File: src/rtl/fetch_queue_pkg.sv
// Shared fetch/decode types plus the fetch queue defaults.
// Holds the Inst_PC lane types, the invalid-lane constant and small lane helpers.
package fetch_queue_pkg;

  typedef enum logic {
    INVALID = 1'b0,
    VALID   = 1'b1
  } valid_e;

  typedef struct packed {
    logic [31:0] pc;
    logic [31:0] instr;
    valid_e      is_valid;
  } Inst_PC;

  typedef struct packed {
    Inst_PC A;
    Inst_PC B;
  } Inst_PC_N;

  localparam int FETCHQ_DEPTH = 8;

  localparam Inst_PC INVALID_INST_PC = '{pc: 32'h0000_0000, instr: 32'h0000_0000, is_valid: INVALID};

  // Number of lanes in a pair that carry a real instruction.
  function automatic logic [1:0] lane_count(input Inst_PC_N p);
    return {1'b0, p.A.is_valid == VALID} + {1'b0, p.B.is_valid == VALID};
  endfunction

  // Decode may request 3; the queue never hands out more than two per cycle.
  function automatic logic [1:0] clamp_pop(input logic [1:0] req);
    return (req == 2'd3) ? 2'd2 : req;
  endfunction

endpackage

File: src/rtl/fetch_queue_perf.sv
// Saturating stall-cycle counter for the fetch queue (used with FETCHQ_PERF_EN).
module fetch_queue_perf (
  input  logic        clk,
  input  logic        reset,
  input  logic        stall,
  output logic [31:0] stall_cycles
);

  // Count blocked fetch cycles; holds at all-ones, cleared only by reset.
  always_ff @(posedge clk or posedge reset) begin
    if (reset) begin
      stall_cycles <= 32'h0000_0000;
    end else if (stall && (stall_cycles != 32'hFFFF_FFFF)) begin
      stall_cycles <= stall_cycles + 32'd1;
    end else begin
      stall_cycles <= stall_cycles;
    end
  end

endmodule

File: src/rtl/fetch_queue.sv
// Dual-lane compacting instruction fetch queue between fetch and the dual decoder.
// Optional stall counter port stall_cycles is enabled by defining FETCHQ_PERF_EN.
module fetch_queue
  import fetch_queue_pkg::*;
#(
  parameter int DEPTH = FETCHQ_DEPTH
) (
  input  logic                   clk,
  input  logic                   reset,
  input  logic                   flush,
  input  logic                   in_valid,
  input  Inst_PC_N               in_pair,
  output logic                   in_ready,
  input  logic [1:0]             pop_cnt,
  output Inst_PC_N               out_pair,
  output logic [$clog2(DEPTH):0] count
`ifdef FETCHQ_PERF_EN
  ,
  output logic [31:0]            stall_cycles
`endif
);

  localparam int PW = $clog2(DEPTH);
  localparam int CW = PW + 1;
  localparam logic [CW-1:0] DEPTH_C = CW'(DEPTH);

  Inst_PC          mem [DEPTH];
  logic [PW-1:0]   wr_ptr;
  logic [PW-1:0]   rd_ptr;
  logic [PW-1:0]   wr_b;
  logic [PW-1:0]   rd_b;
  logic            a_in;
  logic            b_in;
  logic            push_en;
  logic [1:0]      push_n;
  logic [1:0]      pop_req;
  logic [1:0]      pop_n;

  assign in_ready = (DEPTH_C - count) >= CW'(2);

  // Push/pop amounts; a lone B lane lands on wr_ptr so the queue stays dense.
  always_comb begin
    a_in    = in_pair.A.is_valid == VALID;
    b_in    = in_pair.B.is_valid == VALID;
    push_en = in_valid && in_ready;
    push_n  = push_en ? lane_count(in_pair) : 2'd0;
    wr_b    = a_in ? (wr_ptr + PW'(1)) : wr_ptr;
    rd_b    = rd_ptr + PW'(1);
    pop_req = clamp_pop(pop_cnt);
    if ({{(CW-2){1'b0}}, pop_req} > count) begin
      pop_n = count[1:0];
    end else begin
      pop_n = pop_req;
    end
  end

  // Entry storage; contents are only observed through count-gated lanes, so no reset.
  always_ff @(posedge clk) begin
    if (push_en && !flush) begin
      if (a_in) begin
        mem[wr_ptr] <= in_pair.A;
      end
      if (b_in) begin
        mem[wr_b] <= in_pair.B;
      end
    end
  end

  // Pointers and occupancy; flush outranks any same-cycle push or pop.
  always_ff @(posedge clk or posedge reset) begin
    if (reset) begin
      wr_ptr <= '0;
      rd_ptr <= '0;
      count  <= '0;
    end else if (flush) begin
      wr_ptr <= '0;
      rd_ptr <= '0;
      count  <= '0;
    end else begin
      wr_ptr <= wr_ptr + PW'(push_n);
      rd_ptr <= rd_ptr + PW'(pop_n);
      count  <= count + CW'(push_n) - CW'(pop_n);
    end
  end

  // Oldest two entries to decode; lanes without a backing entry read as invalid.
  always_comb begin
    if (count >= CW'(1)) begin
      out_pair.A = mem[rd_ptr];
    end else begin
      out_pair.A = INVALID_INST_PC;
    end
    if (count >= CW'(2)) begin
      out_pair.B = mem[rd_b];
    end else begin
      out_pair.B = INVALID_INST_PC;
    end
  end

`ifdef FETCHQ_PERF_EN
  logic stall;
  assign stall = in_valid && !in_ready;

  fetch_queue_perf u_perf (
    .clk          (clk),
    .reset        (reset),
    .stall        (stall),
    .stall_cycles (stall_cycles)
  );
`endif

endmodule

File: config.mk
export PLATFORM = ihp-sg13g2
export DESIGN_NAME = fetch_queue
export DESIGN_NICKNAME = d
export VERILOG_FILES = /design/src/rtl/fetch_queue_pkg.sv /design/src/rtl/fetch_queue_perf.sv /design/src/rtl/fetch_queue.sv
export SDC_FILE = /design/constraint.sdc
export NUM_CORES = 1
export LEC_CHECK = 0
export ABC_AREA = 1
export BUFFER_PORTS_ARGS = -buffer_cell sg13g2_buf_1
export CAP_MARGIN = 20
export CORE_MARGIN = 30
export CORE_UTILIZATION = 30
export DETAILED_ROUTE_END_ITERATION = 6
export PLACE_DENSITY = 0.57
export SLEW_MARGIN = 20
export SYNTH_ARGS = -nofsm -noshare
export SYNTH_HDL_FRONTEND = slang
export SYNTH_SLANG_ARGS = --single-unit
File: constraint.sdc
create_clock -name clk -period 1.9 [get_ports clk]
set_input_delay 0.19 -clock clk [delete_from_list [all_inputs] [get_ports clk]]
set_output_delay 0.19 -clock clk [all_outputs]
set_load 0.1 [all_outputs]
After elaboration in Yosys (flattened, before gate mapping)
Memories as Yosys holds them, arrays and structs flattened.
Cells that the tools add are included.
{"block": "totals", "reg_bits": 10, "ramBits": 520, "inputBits": 136, "out_inout_bits": 135, "wordCells": 35, "mem_count": 1}
{"block": "classes", "addsub": 8, "n_lt_le_gt_ge": 4, "eq_ne": 1, "muxes": 15, "reduce_logical": 3}
{"name": "mem", "depth": 8, "word_bits": 65, "rd": 2, "rd_clocked_by_memory_dff": 0, "write_ports": 2, "line": "fetch_queue.sv:27", "text": "Inst_PC mem [DEPTH];"}
{"operator": "65-bit two-way mux", "n": 2}
{"operator": "3-bit two-way mux", "n": 3}
{"operator": "4-bit by 2-bit >= comparator with 1-bit output (second input constant)", "n": 2}
{"operator": "3-bit by 1-bit adder with 3-bit output (second input constant)", "n": 2}
{"operator": "3-bit by 2-bit adder with 3-bit output", "n": 2}
{"operator": "1-bit two-way mux", "n": 6}
{"operator": "2-bit two-way mux", "n": 3}
{"operator": "4-bit by 2-bit adder with 4-bit output", "n": 1}
{"operator": "4-bit by 1-bit >= comparator with 1-bit output (second input constant)", "n": 1}
{"operator": "2-bit by 4-bit > comparator with 1-bit output", "n": 1}
{"operator": "4-bit two-way mux", "n": 1}
{"operator": "4-bit by 2-bit subtractor with 4-bit output", "n": 1}
{"operator": "4-bit subtractor (first input constant)", "n": 1}
{"operator": "1-bit by 1-bit adder with 2-bit output", "n": 1}
{"operator": "2-bit equality test (second input constant)", "n": 1}
{"operator": "1-bit logical AND", "n": 2}
{"operator": "1-bit logical NOT", "n": 1}

Longest topological paths before layout
Gate-level depths: netlist (run 1).
{"block": "logic_depth", "depth_word": 7, "depth_mapped": 19}

Worst setup path before layout (run 1)
OpenSTA, ideal clock, no wires.
{"block": "synth_path", "kind": "register -> register", "start": "register count[3]", "end": "register count[3]", "t_arrival_ps": 1921, "slack_ps": -141, "path_stages_with_launch": 15, "synth_period_minus_slack_ps": 2041, "path_cell_list": "dfrbpq_1 -> buf_8 -> nand2_1 -> nand2_1 -> nand2_1 -> nand3_1 -> buf_2 -> nor2_1 -> nor2_1 -> xnor2_1 -> nor2b_2 -> nor2b_1 -> nand2_1 -> nand2_1 -> nor2b_1"}
{"block": "synth_via", "elab_chain_len": 7, "elab_cells_between_ends": 9}
{"element": "start, declared", "line": "fetch_queue.sv:16", "text": "output logic [$clog2(DEPTH):0] count"}
{"element": "start signal, assigned", "line": "fetch_queue.sv:82", "text": "count <= count + CW'(push_n) - CW'(pop_n);"}
{"element": "4-bit subtractor", "line": "fetch_queue.sv:39", "text": "assign in_ready = (DEPTH_C - count) >= CW'(2);"}
{"element": "4-bit by 2-bit >= comparator with 1-bit output", "line": "fetch_queue.sv:39"}
{"element": "via in_ready", "line": "fetch_queue.sv:13", "text": "output logic in_ready,"}
{"element": "1-bit logical AND", "line": "fetch_queue.sv:45", "text": "push_en = in_valid && in_ready;"}
{"element": "2-bit two-way mux", "line": "fetch_queue.sv:46", "text": "push_n = push_en ? lane_count(in_pair) : 2'd0;"}
{"element": "4-bit by 2-bit adder with 4-bit output", "line": "fetch_queue.sv:82"}
{"element": "4-bit by 2-bit subtractor with 4-bit output", "line": "fetch_queue.sv:82"}
{"element": "4-bit two-way mux", "line": "fetch_queue.sv:75", "text": "end else if (flush) begin"}
The timed path passes the listed nets, and every way through them passes these cells.

==> summary.txt, run 1 <==
CTS
  • CTS tree: done
  • CTS Hold Bufs: 0
  • CTS Buf Count: 84
  • Worst-Skew Late Latency: 0.34 ns
  • Clock root cell: buf_16
  • Sink Count: 530
  • CTS Buffer Depth: 3
  • H-tree levels: 4
  • CTS clock-pin slew for the worst setup and hold paths: 0.02 ns

Global routing
  • Gr usage total: 9.29%
  • First-pass GRT wire length: 255 mm
  • GR Overflow Total: 0
  • Initial antenna violation count: 0
  • Vias in the first global route: 31.4k
  • Largest net degree at the start of global routing: 17

Worst setup path
  • Crit-path leading delay family: simple AND/OR/NAND/NOR gates
  • Critical path arrival: 1.62 ns
  • CP Depth: 9
  • Critical path startpoint category: flop
  • Worst setup path class: reg -> out
  • Critical path, cell by cell: nand2_2, inv_2, nor2_1, nor2_2, buf_8, buf_4, nand3_1, and3_2, buf_8
  • Reg2Reg Depth: 13
  • Slowest CP cell: dfrbpq_2
  • Critical path buffer and inverter count: 4
  • CP max stage delay: 0.21 ns
  • Worst Path Required: 1.71 ns
  • CP Max Fanout: 7
  • Nature of the critical path endpoint: output pin
  • Crit-path most repeated cell: buf_8

Min path
  • Worst Hold Depth: 2
  • Worst hold-check path type: in -> reg

Timing
  • Layout Skew: 0.0100 ns
  • F_max: 552 MHz
  • Final Max Slew Viols: 0
  • Final Cycle Share: 95.3%
  • RSZ-0062 raised after global routing: yes
  • Slew HR: 80.8%
  • Setup ws final: 0.0896 ns
  • Max-fanout violation count: 1
  • Crit path time final: 1.81 ns
  • Setup violators final: 0
  • Setup_tns: 0 ns
  • Final Hold Fails: 0
  • Slew @ Worst Pin: 0.482 ns

Synth
  • Seq cells post-synth: 530
  • Share of the synthesized area in the top cell type: 46.2%
  • Number of library cell types mapped by synthesis: 33
  • Synth area leaders: dfrbpq_1 (46%), a22oi_1 (16%), o21ai_1 (8.3%)
  • Syn_area_per_cell: 15.0 um^2
  • Mapped Cells: 3748
  • Ys Warns: 1
  • Largest area contributor in the netlist: dfrbpq_1
  • Mapped cell area: 56200 um^2
  • Sequential area share after synthesis: 46.2%
  • Post-synth top flop: dfrbpq_1

Run
  • # Max-Cap Violations: 0

Detailed routing
  • Drt initial violations: 2252
  • Vias: 31.3k
  • Final WL: 179 mm
  • First-pass DRT Iterations: 5
  • Drc violations: 0
  • ANT nets after route: 0
  • WL/cell: 37.3 um
  • Via density per instance: 6.52

Power
  • Internal: 40.1 mW
  • Switch share: 39.1%
  • Switching Power: 25.7 mW
  • Comb pwr share: 49.0%
  • Flop pwr share: 33.8%
  • Clock power share: 17.1%
  • Peak VDD IR: 42.9 mV
  • Leakage: 7660 nW
  • P per Cell Area: 911 nW/um^2

Placement
  • IO Port Bufs: 270
  • Final GP Congestion: 0.518
  • Post-place setup slack: -0.0531 ns
  • DP HPWL: 138 mm
  • Placed Cells: 4679

Layout
  • Utilization after layout: 38.7%
  • Layout cell share with drive strength beyond 1: 16.7%
  • # diodes: 0
  • Area grow syn2layout: 28.5%
  • Fin nets: 4929
  • FILL cells: 11.8k
  • Final Non-Filler Cells: 4805

Run status
  • Status: complete, but fails checks
  • Failing checks: fanout limit

Floorplan
  • Num ports: 271
  • # rows: 114
  • Initial Util: 30.2%
  • Well-Tap Cells: 0
  • Die ar.: 243000 um^2
  • Die height: 493 um
  • Core area: 186000 um^2
  • Die span in x: 493 um
power groups by stage:
| stage | combinational, mW | sequential, mW | clock [mW] |
|---|---|---|---|
| finish | 32.2 | 22.3 | 11.3 |
| floorplan | 18.5 | 21.5 | 0 |
| global route | 34.2 | 22.6 | 11.7 |
| detailed placement | 30.0 | 22.3 | 0 |
| CTS | 31.0 | 22.2 | 11.3 |
| global placement | 29.8 | 22.2 | 0 |
timing repair:
action	4_1_cts	5_1_grt
pin swaps	14	64
setup buffers	12	17
endpoints found under the hold margin	0	0
resized for setup	184	263
endpoints found under the setup margin	158	427
stage by stage:
stage / hold WS (ns) / total power, mW / area (um^2)
6_report: 0.0971 / 65.8 / 72200
5_1_grt: 0.0293 / 68.5 / 72200
4_1_cts: 0.0115 / 64.5 / 70200
3_5_place_dp: 0.290 / 52.3 / 64900
3_3_place_gp: 0.293 / 52.0 / 64900
2_1_floorplan: 0.274 / 40.0 / 60200
flip-flops by register name, indices dropped and copies added, names as in the netlist:
register / count
wr_ptr: 3
rd_ptr: 3
mem: 520
count: 4
final timing paths:
path	from	to	slack (ns)
max	rd_ptr[0]	out_pair[24]	0.09
min	flush	rd_ptr[1]	0.1
max reg2reg	count[0]	mem[3][60]	0.10
min reg2reg	mem[6][0]	mem[6][0]	0.30
max in group asynchronous	reset	rd_ptr[0]	1.50
min in group asynchronous	reset	count[2]	0.12
final cells by class:
type                       instances  area [um^2]  share of cell area [%]
clock buffer                      98         4450                    6.16
inverter                         551         3100                    4.29
multi-input combinational       2198        22200                    30.8
sequential                       530        26000                    36.0
tie                              520         3770                    5.23
timing repair buffer             908        12700                    17.5
layer usage:
layer	routed length, um	part of all wire, %	GRT usage [%]
Metal4	8840	4.9	0.276
Metal2	85500	48	21.2
Metal5	317	0.18	0.0333
Metal3	84500	47	16.1
cells in the mapped netlist (3+ instances only):
| library cell | count |
|---|---|
| nor2b_2 | 4 |
| buf_1 | 252 |
| nor2_1 | 61 |
| and3_1 | 61 |
| nand3_1 | 178 |
| o21ai_1 | 512 |
| a22oi_1 | 835 |
| nor3_1 | 6 |
| inv_8 | 4 |
| inv_2 | 9 |
| nand4_1 | 17 |
| xnor2_1 | 4 |
| dfrbpq_1 | 530 |
| buf_4 | 45 |
| a221oi_1 | 71 |
| nor2b_1 | 3 |
| nand2_1 | 208 |
| nor2_2 | 11 |
| a21o_1 | 6 |
| buf_16 | 7 |
| a21oi_1 | 194 |
| buf_2 | 88 |
| nand2b_1 | 9 |
| nand2_2 | 10 |
| inv_1 | 537 |
| buf_8 | 76 |
placed cells by master (no fill, tap or decap), drive strengths merged, types with 4 or more instances in the layout:
master / instances
nand3: 178
a22oi: 835
xnor2: 4
and3: 61
a21o: 6
buf: 1006
tiehi: 520
nor3: 8
nand2: 218
o21ai: 512
nor2b: 7
inv: 551
nand4: 17
nand2b: 9
a21oi: 196
nor2: 72
dfrbpq: 530
a221oi: 71
logic make-up after synthesis:
family,after synthesis,share of synthesized area (%)
other cells,1,0.0129
compound gates,1620,29.6
simple gates,573,9.00
buf+inv,1019,15.1
xor+xnor,5,0.129
flops,530,46.2
Note: power is estimated with default switching activity, not from simulation.
==> run 2, diff against run 1 <==
--- a/config.mk
+++ b/config.mk
@@ -5,13 +5,13 @@
 export SDC_FILE = /design/constraint.sdc
 export NUM_CORES = 1
 export LEC_CHECK = 0
-export ABC_AREA = 1
 export BUFFER_PORTS_ARGS = -buffer_cell sg13g2_buf_1
 export CAP_MARGIN = 20
 export CORE_MARGIN = 30
 export CORE_UTILIZATION = 30
 export DETAILED_ROUTE_END_ITERATION = 6
 export PLACE_DENSITY = 0.57
+export REMOVE_ABC_BUFFERS = 1
 export SLEW_MARGIN = 20
 export SYNTH_ARGS = -nofsm -noshare
 export SYNTH_HDL_FRONTEND = slang
==> run 2 against run 1 <==
The flow still finishes with violations (fanout limit). Worst setup slack better by 0.020 ns. Global-route usage fell by 1.2 points. Worst hold slack better by 0.040 ns. Synthesized area rose by 5.2%. Utilization decreased by 1.3 points. Routed wire length decreased by 9.3%. Clock skew decreased by 0.00072 ns. Non-clock buffer count down 100. Fmax up 1.1%. Clock power hardly changed. Sequential share of layout area fell by 0.57 points. Via count is 14% lower.
==> summary.txt, run 2 <==
CTS
  • CTS Buffer Depth: 3 (unchanged)
  • CTS Buf Count: 84 (unchanged)
  • Clock root cell: buf_16
  • CTS tree: done
  • CTS clock-pin slew for the worst setup and hold paths: 0.03 ns (about the same)
  • Worst-Skew Late Latency: 0.34 ns (about the same)
  • Sink Count: 530 (unchanged)
  • H-tree levels: 4 (unchanged)
  • CTS Hold Bufs: 0 (unchanged)

Timing
  • Hold slack: 0.137 ns (+0.0400 ns)
  • Final Max Slew Viols: 0 (unchanged)
  • Slew @ Worst Pin: 0.431 ns (-0.0505 ns)
  • Final Hold Fails: 0 (unchanged)
  • F_max: 558 MHz (+1.1%)
  • Final Cycle Share: 94.2% (-1.0 points)
  • Layout Skew: 0.00929 ns (-0.000723 ns)
  • Max-fanout violation count: 1 (unchanged)
  • Setup ws final: 0.109 ns (+0.0198 ns)
  • Crit path time final: 1.79 ns (-0.0198 ns)
  • Slew HR: 82.8% (+2.0 points)
  • Setup violators final: 0 (unchanged)
  • RSZ-0062 raised after global routing: yes

Synth
  • Mapped Cells: 3311 (-12%)
  • Share of the synthesized area in the top cell type: 43.9% (-2.3 points)
  • Mapped cell area: 59100 um^2 (+5.2%)
  • Sequential area share after synthesis: 43.9% (-2.3 points)
  • Ys Warns: 1 (unchanged)
  • Post-synth top flop: dfrbpq_1
  • Seq cells post-synth: 530 (unchanged)
  • Largest area contributor in the netlist: dfrbpq_1
  • Syn_area_per_cell: 17.9 um^2 (+19%)
  • Synth cell count leaders: nand2_1 (800), dfrbpq_1 (530), a22oi_1 (505)
  • Synth area leaders: dfrbpq_1 (44%), mux4_1 (16%), nand2_1 (9.8%)
  • Top-count cell post-synth: nand2_1
  • Number of library cell types mapped by synthesis: 33 (unchanged)

Layout
  • Max reg flops: 520 (unchanged)
  • FILL cells: 12.2k (+3.9%)
  • Layout cell share with drive strength beyond 1: 17.8% (+1.1 points)
  • Fin nets: 4433 (-10%)
  • Area grow syn2layout: 24.0%
  • Commonest non-fill, non-tap cells in the layout: nand2_1 (797), dfrbpq_1 (527), tiehi (520)
  • Largest Register: mem
  • Biggest regs: mem x520, count x4
  • Utilization after layout: 37.4% (-1.3 points)
  • Commonest non-fill, non-tap cell in the layout: nand2_1
  • # diodes: 0 (unchanged)

Floorplan
  • Num ports: 271 (unchanged)
  • Initial Util: 30.1% (about the same)
  • Die ar.: 254000 um^2 (+4.6%)
  • Core area: 196000 um^2 (+5.3%)
  • # rows: 117 (+2.6%)
  • Well-Tap Cells: 0 (unchanged)
  • Die span in x: 504 um (+2.3%)
  • Die height: 504 um (+2.3%)

Global routing
  • Gr usage total: 8.07% (-1.2 points)
  • GR Overflow Total: 0 (unchanged)
  • Initial antenna violation count: 2 (+2)
  • First-pass GRT wire length: 231 mm (-9.4%)
  • Vias in the first global route: 28.1k (-11%)
  • Largest net degree at the start of global routing: 17 (unchanged)

Min path
  • Worst hold-check path type: in -> reg

Placement
  • Final GP Congestion: 0.515 (-0.66%)
  • IO Port Bufs: 270 (unchanged)
  • DP HPWL: 128 mm (-7.4%)
  • Post-place setup slack: -0.358 ns (-0.304 ns)

Run
  • # Max-Cap Violations: 0 (unchanged)

Detailed routing
  • Drt initial violations: 1382 (-39%)
  • Drc violations: 0 (unchanged)
  • First-pass DRT Iterations: 5 (unchanged)
  • Final WL: 162 mm (-9.3%)
  • WL/cell: 37.7 um (+1.1%)
  • ANT nets after route: 0 (unchanged)
  • Via density per instance: 6.26 (-4.0%)
  • Wl on Metal2: 81.5 mm (-4.7%)
  • Metal4 Wirelength: 2.69 mm (-70%)
  • Metal3 Routed Length: 78.3 mm (-7.4%)
  • Vias: 27.0k (-14%)

Run status
  • Status: complete, but fails checks
  • Failing checks: fanout limit

Worst setup path
  • Critical path arrival: 2.01 ns (+0.39 ns)
  • Nature of the critical path endpoint: flop
  • Worst setup path class: reg -> reg
  • Worst Path Required: 2.12 ns (+0.41 ns)
  • CP Max Fanout: 8 (+1)
  • Critical path startpoint category: flop

Power
  • Leakage: 8190 nW (+6.9%)
  • Peak VDD IR: 41.9 mV (-2.4%)
  • P per Cell Area: 837 nW/um^2 (-8.1%)
  • Total power: 61.4 mW (-6.7%)
-- run 2: metal layers --
metal   share of wire, %  up-vias  global-route usage (%)
Metal1                 -    13877                       -
Metal2                50    12690                    18.2
Metal3                48      408                    14.3
Metal4               1.7        4                  0.0902
Metal5             0.017        -                       0
-- run 2: final timing paths --
check / from / end / slack [ns] / cells after the start
setup / recovery: count[3] / mem[2][14] / 0.11 / 12
hold / removal: in_pair[63] / mem[2][63] / 0.14 / 3
setup reg to reg: count[3] / mem[2][14] / 0.11 / 12
hold reg to reg: mem[5][7] / mem[5][7] / 0.29 / 2
max in group asynchronous: reset / rd_ptr[0] / 1.40 / 3
min in group asynchronous: reset / rd_ptr[2] / 0.21 / 2
-- run 2: through the flow --
stage | cell area (um^2) | setup TNS (ns) | cells
floorplan | 57700 | -1589.69 | 3403
global placement | 66900 | -0.282 | 4183
detailed placement | 66900 | -3.69 | 4185
CTS | 72300 | -0.130 | 4292
global route | 73300 | -0.332 | 4309
finish | 73300 | 0 | 4309
-- run 2: layout make-up --
type / instances / area (um^2) / share of cell area, %
Clock buffer: 98 / 4450 / 6.06
Inverter: 132 / 719 / 0.980
Multi-Input combinational cell: 2221 / 27800 / 37.9
Sequential cell: 530 / 26000 / 35.4
Tie cell: 520 / 3770 / 5.15
Timing Repair Buffer: 808 / 10600 / 14.5
-- run 2: cell families (layout without fill, tap and decap cells) --
group / count (synthesis) / after routing / share of synthesized area (%)
and+or+nand+nor: 1138 / 1138 / 15.1
other: 1 / 520 / 0.0123
buffers and inverters: 559 / 1038 / 9.99
DFF: 530 / 530 / 43.9
muxes: 264 / 264 / 16.7
AOI/OAI and AO/OA: 804 / 804 / 13.9
xor gates and xnor gates: 15 / 15 / 0.368
-- run 2: worst max-delay path, cell delays in order, from the launching register on --
cell,delay (ns)
dfrbpq_1,0.19
nor2b_2,0.10
a221oi_1,0.19
buf_4,0.18
nand4_1,0.17
nor2_2,0.10
buf_2,0.12
buf_4,0.13
buf_8,0.09
buf_4,0.14
buf_8,0.11
a22oi_1,0.07
nand2_1,0.06
-- run 2: power breakdown --
part	internal, mW	total [mW]	switching [mW]
combinational	13.0	28.2	15.2
sequential	20.0	21.9	1.95
clock	7.48	11.2	3.75
total	40.4	61.4	20.9
-- run 2: what timing repair did --
item | in CTS | in global routing
setup buffers | 9 | 17
setup endpoints to repair | 146 | 491
pin swaps | 5 | 12
resized for setup | 187 | 178
